<file path="src/rtl/moving_board.sv">
// Vertically travelling board sprite: moves between Y_HOME and Y_AWAY one frame at a time, decodes pixel hits into a ROM address.
// Latency: position/flags update one Clk after a frame_clk rising edge; is_board/board_address are combinational from DrawX/DrawY.
// No backpressure; optional signed per-frame displacement output when BOARD_DY_EN is defined.
module moving_board #(
    parameter int X0     = 556,
    parameter int Y_HOME = 204,
    parameter int Y_AWAY = 252,
    parameter int W      = 68,
    parameter int H      = 12,
    parameter int STEP   = 1,
    parameter int AW     = 10
) (
    input  logic          Clk,
    input  logic          Reset,
    input  logic          frame_clk,
    input  logic          activate,
    input  logic [9:0]    DrawX,
    input  logic [9:0]    DrawY,
    output logic          is_board,
    output logic [AW-1:0] board_address,
    output logic [9:0]    board_y,
    output logic          at_home,
    output logic          at_away
`ifdef BOARD_DY_EN
    ,
    output logic signed [9:0] board_dy
`endif
);

    typedef enum logic [1:0] {
        HOME    = 2'd0,
        TO_AWAY = 2'd1,
        AWAY    = 2'd2,
        TO_HOME = 2'd3
    } state_t;

    localparam logic        [11:0] L_X0   = 12'(X0);
    localparam logic        [11:0] L_XE   = 12'(X0 + W);
    localparam logic        [11:0] L_H    = 12'(H);
    localparam logic signed [11:0] L_YH   = 12'(Y_HOME);
    localparam logic signed [11:0] L_YA   = 12'(Y_AWAY);
    localparam logic signed [11:0] L_STEP = 12'(STEP);

    state_t      r_state;
    state_t      w_state_nxt;
    logic [9:0]  r_y;
    logic [9:0]  w_y_nxt;
    logic        r_fclk_d;
    logic        r_at_home;
    logic        r_at_away;
    logic        w_tick;
    logic        w_move;

    logic signed [11:0] w_cur;
    logic signed [11:0] w_tgt;
    logic signed [11:0] w_diff;
    logic signed [11:0] w_dist;
    logic signed [11:0] w_mv;
    logic signed [11:0] w_y_new;

    assign w_tick = frame_clk & ~r_fclk_d;

    // Candidate position: one clamped step toward whichever end activate asks for.
    always_comb begin
        w_cur   = $signed({2'b00, r_y});
        w_tgt   = activate ? L_YA : L_YH;
        w_diff  = w_tgt - w_cur;
        w_dist  = w_diff[11] ? -w_diff : w_diff;
        w_mv    = (w_dist < L_STEP) ? w_dist : L_STEP;
        w_y_new = w_diff[11] ? (w_cur - w_mv) : (w_cur + w_mv);
    end

    always_comb begin
        w_state_nxt = r_state;
        w_y_nxt     = r_y;
        w_move      = 1'b0;
        if (w_tick) begin
            case (r_state)
                HOME:             w_move = activate;
                AWAY:             w_move = ~activate;
                TO_AWAY, TO_HOME: w_move = 1'b1;
                default:          w_move = 1'b0;
            endcase
        end
        if (w_move) begin
            w_y_nxt = w_y_new[9:0];
            if (w_y_new == w_tgt) begin
                w_state_nxt = activate ? AWAY : HOME;
            end else begin
                w_state_nxt = activate ? TO_AWAY : TO_HOME;
            end
        end
    end

    always_ff @(posedge Clk) begin
        if (Reset) begin
            r_state   <= HOME;
            r_y       <= 10'(Y_HOME);
            r_fclk_d  <= 1'b0;
            r_at_home <= 1'b1;
            r_at_away <= 1'b0;
        end else begin
            r_state   <= w_state_nxt;
            r_y       <= w_y_nxt;
            r_fclk_d  <= frame_clk;
            r_at_home <= (w_state_nxt == HOME);
            r_at_away <= (w_state_nxt == AWAY);
        end
    end

`ifdef BOARD_DY_EN
    logic signed [9:0] r_dy;

    // Held between ticks so a rider can be carried by the same amount each frame.
    always_ff @(posedge Clk) begin
        if (Reset) begin
            r_dy <= '0;
        end else if (w_tick) begin
            r_dy <= 10'($signed({2'b00, w_y_nxt}) - w_cur);
        end
    end

    assign board_dy = r_dy;
`endif

    assign board_y = r_y;
    assign at_home = r_at_home;
    assign at_away = r_at_away;

    logic [11:0] w_px;
    logic [11:0] w_py;
    logic [11:0] w_top;
    logic [11:0] w_bot;
    logic [11:0] w_col;
    logic [11:0] w_row;

    always_comb begin
        w_px  = {2'b00, DrawX};
        w_py  = {2'b00, DrawY};
        w_top = {2'b00, r_y};
        w_bot = w_top + L_H;
        w_col = w_px - L_X0;
        w_row = w_py - w_top;
    end

    assign is_board = (w_px >= L_X0) && (w_px < L_XE) && (w_py >= w_top) && (w_py < w_bot);

    assign board_address = is_board
                         ? AW'({12'd0, w_col} + ({12'd0, w_row} * 24'(W)))
                         : '0;

endmodule

</file>
<file path="config.mk">
export PLATFORM = asap7
export DESIGN_NAME = moving_board
export DESIGN_NICKNAME = d
export VERILOG_FILES = /design/src/rtl/moving_board.sv
export SDC_FILE = /design/constraint.sdc
export NUM_CORES = 1
export LEC_CHECK = 0
export BUFFER_PORTS_ARGS = -buffer_cell BUFx2_ASAP7_75t_R
export CAP_MARGIN = 15
export CORE_UTILIZATION = 38
export CORNER = BC
export CTS_CLUSTER_DIAMETER = 25
export CTS_CLUSTER_SIZE = 28
export DETAILED_ROUTE_END_ITERATION = 6
export GPL_TIMING_DRIVEN = 0
export PLACE_DENSITY = 0.68
export SYNTH_ARGS = -nofsm -noshare
export SYNTH_HDL_FRONTEND = slang
export SYNTH_SLANG_ARGS = --single-unit
export TNS_END_PERCENT = 20
</file>
<file path="constraint.sdc">
# times in ps, capacitances in fF
create_clock -name Clk -period 760 [get_ports Clk]
set_input_delay 114 -clock Clk [delete_from_list [all_inputs] [get_ports Clk]]
set_output_delay 114 -clock Clk [all_outputs]
set_load 0.5 [all_outputs]
</file>
== Word level (Yosys, flattened, before mapping) ==
Cells that the tools add are included.

* Register bits after elaboration: 15
* Bits of input ports: 24
* Output and inout port bits: 23
* Word-level logic and storage cells: 44

* Add/subtract/negate cells: 8
* $mul: 1
* Magnitude comparators: 5
* Equality and inequality tests: 5
* Muxes and demuxes: 11
* Bitwise logic cells: 3
* Reductions and logical operators: 6

{| class="wikitable"
|+ Operators by type and width
! kind !! number
|-
| two-way mux 12 bit || 3
|-
| adder 11 x 12 -> 12 bit || 1
|-
| equality test 12 x 9 -> 1 bit || 1
|-
| less-than comparator 12 x 2 -> 1 bit (second input constant) || 1
|-
| multiplier 12 x 5 -> 8 bit (second input constant) || 1
|-
| negation 11 -> 12 bit || 1
|-
| subtractor 11 x 12 -> 12 bit || 1
|-
| adder 10 x 4 -> 11 bit (second input constant) || 1
|-
| less-than comparator 10 x 11 -> 1 bit || 1
|-
| subtractor 10 x 10 -> 11 bit || 1
|-
| subtractor 8 x 10 -> 11 bit || 1
|-
| adder 10 bit || 1
|-
| greater-or-equal comparator 10 bit || 1
|-
| greater-or-equal comparator 10 bit (second input constant) || 1
|-
| less-than comparator 10 bit (second input constant) || 1
|-
| two-way mux 10 bit || 1
|-
| subtractor 10 bit (second input constant) || 1
|-
| two-way mux 2 bit || 4
|-
| equality test 2 bit (second input constant) || 3
|-
| two-way mux 6 bit || 1
|-
| logical NOT 2 bit || 2
|-
| logical AND 1 bit || 3
|-
| case mux 1 bit (3 select lines) || 1
|-
| equality test 2 x 1 -> 1 bit (second input constant) || 1
|-
| other kinds (4) || 5
|}

== Longest topological paths before layout ==
Gate-level depths: netlist of the first run.

* Depth in word-level cells: 12
* Gate-level depth with buffers: 19

== Least setup slack after synthesis of the first run ==
Ideal clock, no wire load.

* Kind: input port to output port
* From: input DrawY[0]
* To: output board_address[9]
* Data arrival time: 503.3 ps
* Setup slack: 142.7 ps
* Stages: 19
* Path buffers: 0
* Cells stage by stage: OR2x2 -> FAx1 -> INVx1 -> FAx1 -> INVx2 -> FAx1 -> INVx1 -> MAJx2 -> MAJx2 -> XOR2x2 -> XNOR2x2 -> FAx1 -> AND2x2 -> XNOR2x2 -> XNOR2x2 -> XNOR2x2 -> XNOR2x2 -> XNOR2x1 -> AND4x1

* Cells in the longest elaborated chain, start to end: 4
* Elaborated cells between the ends (all ways): 8
* Those cells by class: add/sub: 2; mul: 1; order compare: 2; mux: 1; reduce/logical: 2

{| class="wikitable"
|+ RTL lines
! what !! RTL line !! RTL
|-
| start: declaration || 18 || <nowiki>input logic [9:0] DrawY,</nowiki>
|-
| subtractor 10 x 10 -> 11 bit or greater-or-equal comparator 10 bit (tied branches) || 143, 146 ||
|-
| multiplier 12 x 5 -> 8 bit or logical AND 1 bit (tied branches) || 149, 146 ||
|-
| adder 10 bit or logical AND 1 bit (tied branches) || 149, 146 ||
|-
| two-way mux 10 bit (*) || 149 || <nowiki>? AW'({12'd0, w_col} + ({12'd0, w_row} * 24'(W)))</nowiki>
|-
| end: declaration || 20 || <nowiki>output logic [AW-1:0] board_address,</nowiki>
|}

Mark *: on every way between the ends. The rest lies on a longest branch, timed or not.

== Worst setup path in the final report of the first run ==
Ends and elaborated chain as after synthesis.

==> implementation parameters, run 1 <==
Parameter                              Value

Synth
  Top cells by count, synth ... INVx1, XNOR2x2, AO21x1
  Share of synthesized flip-flops with an asynchronous set or reset ... 0%
  Synth top area share ... 12.9%
  Total of warnings raised by yosys ... 1
  Post-synth top flop ... DFFHQNx1
  Mean instance size in the synthesized netlist ... 0.120 µm²
  Adder and majority cell fraction of the synthesized area ... 8.86%
  Sequential share of the synthesized area ... 12.9%
  Fraction of the mapped netlist area in compound gates ... 18.5%
  Largest family of logic cells by synthesized area ... simple AND/OR/NAND/NOR gates
  Yosys top cell by area ... DFFHQNx1
  Syn Inst Count ... 282
  Post-synthesis cell area ... 33.9 µm²
  Parity-gate share of the synthesized area counting xor and xnor cells ... 21.0%
  Unique masters post-synth ... 45
  Basic-gate share of the synthesized area counting and, or, nand and nor cells ... 29.5%
  Most frequent cell after synthesis ... INVx1
  Post-synthesis register bit count ... 15
  Post-synthesis net count ... 313
  Top cells by area, synth ... DFFHQNx1, XNOR2x2, XOR2x2

Final layout
  Area added between synthesis and finish ... 16.7%
  Ratio of cells with drive above 1 in the final layout ... 51.2%
  Number of nets in the layout ... 362
  Final-layout fill cell count ... 465
  Sequential Area ... 4.37 µm²
  Count of antenna diodes in the layout ... 0
  Area taken by multi-input logic gates ... 26.4 µm²

STA
  Relative max-transition margin ... 76.6%
  Total of endpoints with negative setup slack in the final report ... 0
  Number of pins with negative max-slew slack in the final report ... 0
  Tmin final ... 662 ps
  Skew final ... 2.87 ps
  Number of endpoints with negative hold slack in the final report ... 0
  Period Utilization, post-route ... 87.1%
  Sum Neg Setup Slack ... 0 ps
  Max Clk Rate ... 1510 MHz
  Setup repair after global routing missed its margin ... no
  Setup slack of the critical path after layout ... 98.2 ps
  Least-Margin Pin Slew ... 74.8 ps

Worst setup path
  Capturing element type of the critical path ... output pin
  Class of the most critical setup path ... in -> out
  Arrival time of data at the critical path endpoint ... 548 ps
  Worst Setup Start Kind ... input port
  Worst EP required ... 646 ps
  Top fanout value on the critical path ... 3

Die
  Floorplan Core Area ... 86.3 µm²
  Initial Util ... 39.3%
  Num rows ... 34
  Die area ... 131 µm²
  Die Wd ... 11.4 µm
  Die boundary height ... 11.4 µm
  I/O pin total ... 47

GRT
  Number of global-route vias before repair ... 2,389
  Pin count of the biggest net entering global routing ... 11
  First-pass GRT wire length ... 1110 µm
  Overall fraction of global-route tracks in use ... 6.18%
  Aggregate global routing overflow ... 0

Power
  Part of the power in the clock network ... 10.8%
  Combinational power share ... 73.7%
  P_leak ... 28.9 nW
  Power Internal ... 0.144 mW
  Cell Pwr Density ... 5870 mW/mm²
  Switching share of power ... 37.7%
  Worst voltage drop across the vdd grid ... 0.00153 V
  Sequential share of power ... 15.5%
  Net switching power of the design ... 0.0875 mW

Placement
  Pre-CTS worst setup slack ... 97.1 ps
  Number of buffers added on ports ... 44
  Final weighted congestion in routability-driven placement ... 0.502
  Post-DP HPWL ... 569 µm

Clocking
  Cts-stage hold buffer count ... 0
  Insertion delay of the later-clocked pin in the worst-skew pair ... 33 ps
  Num CTS Buffers ... 3
  CTS tree ... built
  Number of clock sinks ... 15
  Clock H-tree levels ... 1
  Root Driver ... BUFx2
  Count of cells resized by post-cts repair ... 0
  Buffers from clock root to sink, at most ... 2
  Clock-pin transition on the worst setup and hold timing paths ... 23 ps
  Post-CTS Setup Bufs ... 0

Worst hold path
  Type of the worst min-delay path ... reg -> reg

Route
  Detailed Routing Iterations Pass 1 ... 4
  Remaining design rule violation count ... 0
  Detail-routed via count per cell ... 6.52
  Number of DRC markers after the initial detailed-route iteration ... 53
  Total wire length ... 673 µm
  Antenna violation net count after detailed routing ... 0
  Vias ... 2,595
  Routed length per instance ... 1.69 µm

Outcome
  Outcome ... finished, final reports clean

Flow run
  Max-cap check violation count ... 0
==> critical path: stages <==
cell and delay, ps:
BUFx2 14, OR2x2 18, FAx1 15, INVx1 18, FAx1 23, INVx2 12
FAx1 16, INVx1 16, MAJx2 25, MAJx2 20, XOR2x2 25, XNOR2x2 26
FAx1 41, AND2x2 24, XNOR2x2 21, XNOR2x2 25, XNOR2x2 21, XNOR2x2 21
XNOR2x1 15, AND4x1 22, BUFx2 13
==> power by group through the flow <==
| stage | Sequential, mW | Combinational, mW | Clock (mW) |
|---|---|---|---|
| CTS | 0.0359 | 0.172 | 0.0250 |
| global route | 0.0361 | 0.179 | 0.0260 |
| finish | 0.0359 | 0.171 | 0.0251 |
| global placement | 0.0370 | 0.170 | 0 |
| floorplan | 0.0366 | 0.155 | 0 |
| detailed placement | 0.0371 | 0.172 | 0 |
==> final cells by class <==
class	count	area share (%)
Tap cell	68	5.02
Clock buffer	4	1.14
Inverter	32	3.73
Sequential cell	15	11.1
Timing Repair Buffer	44	8.12
Multi-Input combinational cell	219	66.7
Buffer	16	4.21
==> final timing paths <==
check / slack (ps) / from / cells after the start / to
max: 98 / DrawY[0] / 21 / board_address[9]
min: 51 / r_state[0] / 1 / r_state[0]
max reg2reg: 401 / board_y[2] / 13 / r_state[1]
min reg2reg: 51 / r_state[0] / 1 / r_state[0]
==> metal layers <==
metal  wire [µm]  global-route usage [%]
M4            50                    1.68
M6             0                       0
M5            15                    1.18
M3           324                    12.5
M7             0                       0
M2           283                    14.6
==> through the flow <==
| step | hold WS [ps] | cells | cell area (µm²) | util [%] | power (mW) |
|---|---|---|---|---|---|
| after floorplan | 47.2 | 282 | 33.9 | - | 0.192 |
| after detailed placement | 49.5 | 394 | 39.1 | 45.3 | 0.209 |
| final | 50.6 | 398 | 39.5 | 45.8 | 0.232 |
| after CTS | 50.5 | 398 | 39.5 | 45.8 | 0.233 |
| after global routing | 53.3 | 398 | 39.5 | 45.8 | 0.241 |
| after global placement | 49.7 | 394 | 39.1 | 45.3 | 0.207 |
==> registers in the layout, summed over array words and instances (netlist names) <==
name	count
board_y	10
r_fclk_d	1
at_away	1
r_state	2
at_home	1
==> cell usage in the layout, fill, tap and decap left out, types with 3 or more instances in the layout <==
cell and n:
MAJx2 12, AND5x1 3, DFFHQNx1 15, NAND2x1 14, INVx1 29, FAx1 7
OAI21x1 5, OR2x2 8, AND4x2 3, AND2x2 10, XOR2x2 15, BUFx6f 6
XNOR2x2 24, AND4x1 15, AND3x1 9, OA21x2 9, XNOR2x1 5, AO21x1 20
OR3x1 13, OR4x1 3, NOR2x1 11, BUFx2 55, OA211x2 7
==> logic make-up (layout without fill, tap and decap cells) <==
group	count (synthesis)	count (layout)
AND/OR/NAND/NOR	100	100
AO/OA/AOI/OAI	56	56
buffers and inverters	48	96
XOR/XNOR	44	44
adder cells (fa/ha/maj)	19	19
flip-flops	15	15
Note: power is estimated with default switching activity, not from simulation.
==> inputs of run 2 (changes only) <==
--- a/config.mk
+++ b/config.mk
@@ -13,7 +13,7 @@
 export CTS_CLUSTER_SIZE = 28
 export DETAILED_ROUTE_END_ITERATION = 6
 export GPL_TIMING_DRIVEN = 0
-export PLACE_DENSITY = 0.68
+export PLACE_DENSITY = 0.71
 export SYNTH_ARGS = -nofsm -noshare
 export SYNTH_HDL_FRONTEND = slang
 export SYNTH_SLANG_ARGS = --single-unit
==> constraint.sdc (replaced) <==
# times in ps, capacitances in fF
create_clock -name Clk -period 600 [get_ports Clk]
set_input_delay 90 -clock Clk [delete_from_list [all_inputs] [get_ports Clk]]
set_output_delay 90 -clock Clk [all_outputs]
set_load 0.5 [all_outputs]
==> implementation parameters, run 2 (synthesized netlist as in run 1, its figures left out) <==
Parameter                              Value

Clocking
  Clock-pin transition on the worst setup and hold timing paths ... 20 ps
  Root Driver ... BUFx2
  Clock H-tree levels ... 1
  Num CTS Buffers ... 3
  Number of clock sinks ... 15
  Insertion delay of the later-clocked pin in the worst-skew pair ... 32 ps
  CTS tree ... built
  Buffers from clock root to sink, at most ... 2

Die
  Num rows ... 34
  I/O pin total ... 47
  Initial Util ... 39.3%
  Die boundary height ... 11.4 µm
  Die area ... 131 µm²
  Floorplan Core Area ... 86.3 µm²
  Die Wd ... 11.4 µm

Power
  Power Internal ... 0.179 mW
  Net switching power of the design ... 0.111 mW
  Part of the power in the clock network ... 7.5%
  P_leak ... 29.3 nW
  Switching share of power ... 38.3%
  Cell Pwr Density ... 7250 mW/mm²
  Sequential share of power ... 15.7%
  Combinational power share ... 76.8%
  Worst voltage drop across the vdd grid ... 0.00207 V

Worst hold path
  Type of the worst min-delay path ... reg -> reg
  Start point of the worst min-delay path ... r_state[0]

Route
  Antenna violation net count after detailed routing ... 0
  Total wire length ... 690 µm
  Vias ... 2,628
  Detail-routed via count per cell ... 6.54
  Remaining design rule violation count ... 0
  Number of DRC markers after the initial detailed-route iteration ... 72
  Routed length per instance ... 1.72 µm
  Detailed Routing Iterations Pass 1 ... 2

GRT
  First-pass GRT wire length ... 1140 µm
  Number of global-route vias before repair ... 2,513
  Aggregate global routing overflow ... 0
  Overall fraction of global-route tracks in use ... 6.44%
  Pin count of the biggest net entering global routing ... 11

Worst setup path
  Capturing element type of the critical path ... output pin
  Worst Setup Start Kind ... input port
  Worst EP required ... 510 ps
  Top fanout value on the critical path ... 3
  Critical path startpoint ... DrawY[0]
  RR Startpoint ... board_y[2]
  Arrival time of data at the critical path endpoint ... 504 ps
  Class of the most critical setup path ... in -> out

Final layout
  Finished Layout Cells ... 402
  Count of antenna diodes in the layout ... 0
  Area taken by multi-input logic gates ... 26.4 µm²
  Sequential Area ... 4.37 µm²
  Area added between synthesis and finish ... 17.8%
  Ratio of cells with drive above 1 in the final layout ... 51.8%
  Final-layout fill cell count ... 435
  Number of nets in the layout ... 366
  Flip-flop count of the largest register after layout ... 10
  Commonest cells after routing, fill and taps aside ... BUFx2, INVx1, XNOR2x2
  Post-route design area ... 39.9 µm²
  Most frequent standard cell in the layout excluding fill and tap cells ... BUFx2

STA
  Final hold slack ... 50.2 ps
  Number of endpoints with negative hold slack in the final report ... 0
  Skew final ... 2.41 ps
  Max Clk Rate ... 1680 MHz
  Period Utilization, post-route ... 98.9%
  Least-Margin Pin Slew ... 76.4 ps
  Setup repair after global routing missed its margin ... yes
  Number of pins with negative max-slew slack in the final report ... 0
  Total of endpoints with negative setup slack in the final report ... 0
  Relative max-transition margin ... 76.1%
  Tmin final ... 594 ps

Placement
  Final weighted congestion in routability-driven placement ... 0.546
  Number of buffers added on ports ... 44
  Post-placement cell count ... 394
  Post-DP HPWL ... 569 µm
  Cell area after placement ... 39.1 µm²

Flow run
  Max-cap check violation count ... 0

Outcome
  Outcome ... finished, final reports clean
==> run 2: cell count changes in the layout (fill, tap and decap cells not counted) <==
cell / before / now
BUFx12f: 0 / 1
BUFx2: 55 / 54
BUFx12: 1 / 0
BUFx3: 1 / 6
==> run 2: critical path: stages <==
cell     delay (ps)
BUFx12f          10
OR2x2            17
FAx1             15
INVx1            16
FAx1             22
INVx2            11
FAx1             17
INVx1            12
MAJx2            20
MAJx2            19
XOR2x2           25
XNOR2x2          27
FAx1             38
AND2x2           23
XNOR2x2          21
XNOR2x2          21
XNOR2x2          25
XNOR2x2          22
XNOR2x1          15
AND4x1           22
BUFx3            12
==> run 2: worst paths after layout <==
path                 endpoint  slack, ps  depth (start not counted)
max reg2reg        r_state[1]        239                         13
min                r_state[0]         50                          1
max          board_address[9]          6                         21
min reg2reg        r_state[0]         50                          1
==> run 2: final cells by class <==
class,count,area share (%)
well taps,68,4.97
multi-input cells,219,66.1
repair buffers,48,9.42
flip-flops and latches,15,11.0
plain buffers,16,4.16
inverters,32,3.69
clock buffers,4,0.730
==> run 2: metrics by stage <==
step                setup slack, ps  TNS, ps  power, mW  util, %
floorplan                      30.7        0      0.243        -
global placement              -12.9    -12.9      0.262     45.3
detailed placement            -17.2    -17.2      0.264     45.3
CTS                            1.19        0      0.290     46.1
global route                  -8.84    -8.84      0.300     46.3
finish                         6.47        0      0.289     46.3
==> run 2: what timing repair did <==
action | CTS | global route
pin swaps | 12 | 5
setup buffers | 4 | 0
endpoints found under the setup margin | 1 | 1
hold buffers | 0 | 0
gates cloned | 0 | 0
resized for setup | 3 | 2
==> run 2: layer usage <==
| metal | share of wire [%] | routed length, µm | vias up | GRT usage, % |
|---|---|---|---|---|
| M6 | 0 | 0 | 0 | 0 |
| M4 | 7.2 | 50 | 18 | 1.02 |
| M1 | - | - | 1054 | - |
| M2 | 40 | 279 | 1424 | 15.3 |
| M5 | 1.6 | 11 | 0 | 1.12 |
| M7 | 0 | 0 | - | 0 |
| M3 | 50 | 348 | 132 | 13.5 |
==> run 2: power groups by stage <==
stage / sequential (mW) / combinational (mW) / clock (mW)
6_report: 0.0454 / 0.222 / 0.0217
5_1_grt: 0.0456 / 0.231 / 0.0232
4_1_cts: 0.0454 / 0.223 / 0.0220
3_5_place_dp: 0.0469 / 0.217 / 0
3_3_place_gp: 0.0469 / 0.215 / 0
2_1_floorplan: 0.0464 / 0.196 / 0
==> inputs of run 3 (changes only) <==
--- a/config.mk
+++ b/config.mk
@@ -7,13 +7,14 @@
 export LEC_CHECK = 0
 export BUFFER_PORTS_ARGS = -buffer_cell BUFx2_ASAP7_75t_R
 export CAP_MARGIN = 15
-export CORE_UTILIZATION = 38
+export CORE_UTILIZATION = 50
 export CORNER = BC
 export CTS_CLUSTER_DIAMETER = 25
 export CTS_CLUSTER_SIZE = 28
 export DETAILED_ROUTE_END_ITERATION = 6
 export GPL_TIMING_DRIVEN = 0
-export PLACE_DENSITY = 0.71
+export PLACE_DENSITY = 0.86
+export RECOVER_POWER = 25
 export SYNTH_ARGS = -nofsm -noshare
 export SYNTH_HDL_FRONTEND = slang
 export SYNTH_SLANG_ARGS = --single-unit
==> implementation parameters, run 3 (synthesized netlist as in run 1, its figures left out) <==
Parameter                              Value

STA
  Number of pins with negative max-slew slack in the final report ... 0
  Skew final ... 2.47 ps
  Total of endpoints with negative setup slack in the final report ... 0
  Max Clk Rate ... 1680 MHz
  Relative max-transition margin ... 75.5%
  Tmin final ... 596 ps
  Number of endpoints with negative hold slack in the final report ... 0
  Least-Margin Pin Slew ... 78.6 ps
  Setup repair after global routing missed its margin ... yes
  Period Utilization, post-route ... 99.3%

Power
  Net switching power of the design ... 0.112 mW
  Power Internal ... 0.187 mW
  Sequential share of power ... 15.2%
  Worst voltage drop across the vdd grid ... 0.00168 V
  Part of the power in the clock network ... 10.5%
  Overall Power ... 0.299 mW
  Cell Pwr Density ... 7500 mW/mm²
  Switching share of power ... 37.4%
  Combinational power share ... 74.3%
  P_leak ... 29.3 nW

Worst setup path
  Top fanout value on the critical path ... 2
  CP max stage cell ... FAx1
  Series of cell instances along the critical path ... BUFx12f -> OR2x2 -> FAx1 -> INVx1 -> FAx1 -> INVx2 -> FAx1 -> INVx1 -> MAJx2 -> MAJx2 -> XOR2x2 -> XNOR2x2 -> FAx1 -> AND2x2 -> XNOR2x2 -> XNOR2x2 -> XNOR2x2 -> XNOR2x2 -> XNOR2x1 -> AND4x1 -> BUFx3
  Gate family responsible for the most delay along the worst path ... XOR/XNOR gates
  Arrival time of data at the critical path endpoint ... 506 ps
  Largest incremental delay on the critical path ... 39 ps
  Critical path's most frequent cell ... XNOR2x2
  CP bufs+invs ... 5
  Logic depth of the worst register-to-register path ... 13
  RR Startpoint ... board_y[2]
  Capturing element type of the critical path ... output pin
  Class of the most critical setup path ... in -> out
  Worst Setup Start Kind ... input port
  R2R Path End ... r_state[1]
  Reg-to-reg slack, setup ... 238 ps
  Worst EP required ... 510 ps

Die
  Floorplan Core Area ... 66.0 µm²
  Die boundary height ... 10.2 µm
  Num rows ... 30
  Die area ... 105 µm²
  Initial Util ... 51.3%
  I/O pin total ... 47
  Die Wd ... 10.2 µm

Route
  Detail-routed via count per cell ... 6.60
  DR WL M3 ... 333 µm
  Routed length per instance ... 1.66 µm
  DRT M2 WL ... 244 µm
  Top layer used by detailed routing ... M5
  Number of DRC markers after the initial detailed-route iteration ... 68
  Antenna violation net count after detailed routing ... 0
  Vias ... 2,621
  Detailed Routing Iterations Pass 1 ... 4
  Remaining design rule violation count ... 0
  Routed length on M4 ... 65 µm
  Total wire length ... 661 µm

Final layout
  Final-layout fill cell count ... 338
  Number of nets in the layout ... 369
  Count of antenna diodes in the layout ... 0
  Ratio of cells with drive above 1 in the final layout ... 52.2%
  Sequential Area ... 4.39 µm²
  Most frequent standard cell in the layout excluding fill and tap cells ... BUFx2
  Finished Layout Cells ... 397
  Commonest cells after routing, fill and taps aside ... BUFx2, INVx1, XNOR2x2
  Share of the core filled with cells in the final layout ... 60.4%
  Flip-flop count of the largest register after layout ... 10
  Area taken by multi-input logic gates ... 26.4 µm²
  Post-route design area ... 39.9 µm²
  Area added between synthesis and finish ... 17.7%

GRT
  First-pass GRT wire length ... 1070 µm
  Number of global-route vias before repair ... 2,481
  Aggregate global routing overflow ... 0
  Overall fraction of global-route tracks in use ... 7.82%
  Pin count of the biggest net entering global routing ... 11

Clocking
  Clock H-tree levels ... 1
  Insertion delay of the later-clocked pin in the worst-skew pair ... 33 ps
  Buffers from clock root to sink, at most ... 2
  CTS tree ... built
  Clock-pin transition on the worst setup and hold timing paths ... 22 ps
  Root Driver ... BUFx2
  Num CTS Buffers ... 3
  Cts-stage hold buffer count ... 0
  Number of clock sinks ... 15

Worst hold path
  Hold-critical path depth ... 1
  Sink of the worst hold path ... r_state[0]
  Type of the worst min-delay path ... reg -> reg
  Start point of the worst min-delay path ... r_state[0]

Placement
  Number of buffers added on ports ... 44
  Final weighted congestion in routability-driven placement ... 0.535
  Post-DP HPWL ... 544 µm
  Post-placement cell count ... 386
  Cell area after placement ... 38.8 µm²

Flow run
  Max-cap check violation count ... 0

Outcome
  Outcome ... finished, final reports clean
-- run 3: worst register-to-register path, delay by kind of cell, from the launching register on --
family	cells	stage delay (ps)
flip-flops	1	49
buffers and inverters	1	22
XOR/XNOR	1	22
AO/OA/AOI/OAI	3	57
adder cells (fa/ha/maj)	1	34
AND/OR/NAND/NOR	7	172
-- run 3: what timing repair did --
| item | CTS | global route |
|---|---|---|
| setup buffers | 5 | 2 |
| pin swaps | 11 | 12 |
| resized for setup | 2 | 4 |
| setup endpoints to repair | 1 | 1 |
-- run 3: area by class of cell --
cell class,instances,share of cell area [%]
Multi-Input combinational cell,219,66.1
Sequential cell,15,11.0
Clock buffer,4,1.13
Inverter,32,3.69
Timing Repair Buffer,51,10.1
Tap cell,60,4.39
Buffer,16,3.62
-- run 3: metal layers --
layer  vias up  track usage (%)
M7           -                0
M6           0                0
M5           0             1.54
M4          19             2.28
M3         127             17.0
M2        1412             16.7
M1        1063                -
-- run 3: through the flow --
step                setup WS, ps  setup TNS [ps]  hold slack [ps]
floorplan                   30.7               0             47.2
global placement           -12.5           -12.5             49.5
detailed placement         -16.2           -16.2             50.7
CTS                        0.258               0             51.3
global route               -9.64           -9.64             52.7
finish                      4.04               0             51.4
-- run 3: power by group through the flow --
stage | clock network, mW | registers, mW | logic, mW
2_1_floorplan | 0 | 0.0464 | 0.196
3_3_place_gp | 0 | 0.0468 | 0.214
3_5_place_dp | 0 | 0.0469 | 0.216
4_1_cts | 0.0317 | 0.0454 | 0.223
5_1_grt | 0.0328 | 0.0457 | 0.230
6_report | 0.0314 | 0.0455 | 0.222
-- run 3: how the worst max path moves through the flow --
stage,startpoint,endpoint,depth (start not counted)
detailed placement,DrawY[0],board_address[9],21
finish,DrawY[0],board_address[9],21
floorplan,DrawY[0],board_address[9],19
global route,DrawY[0],board_address[9],21
global placement,DrawY[0],board_address[9],21
CTS,DrawY[0],board_address[9],21
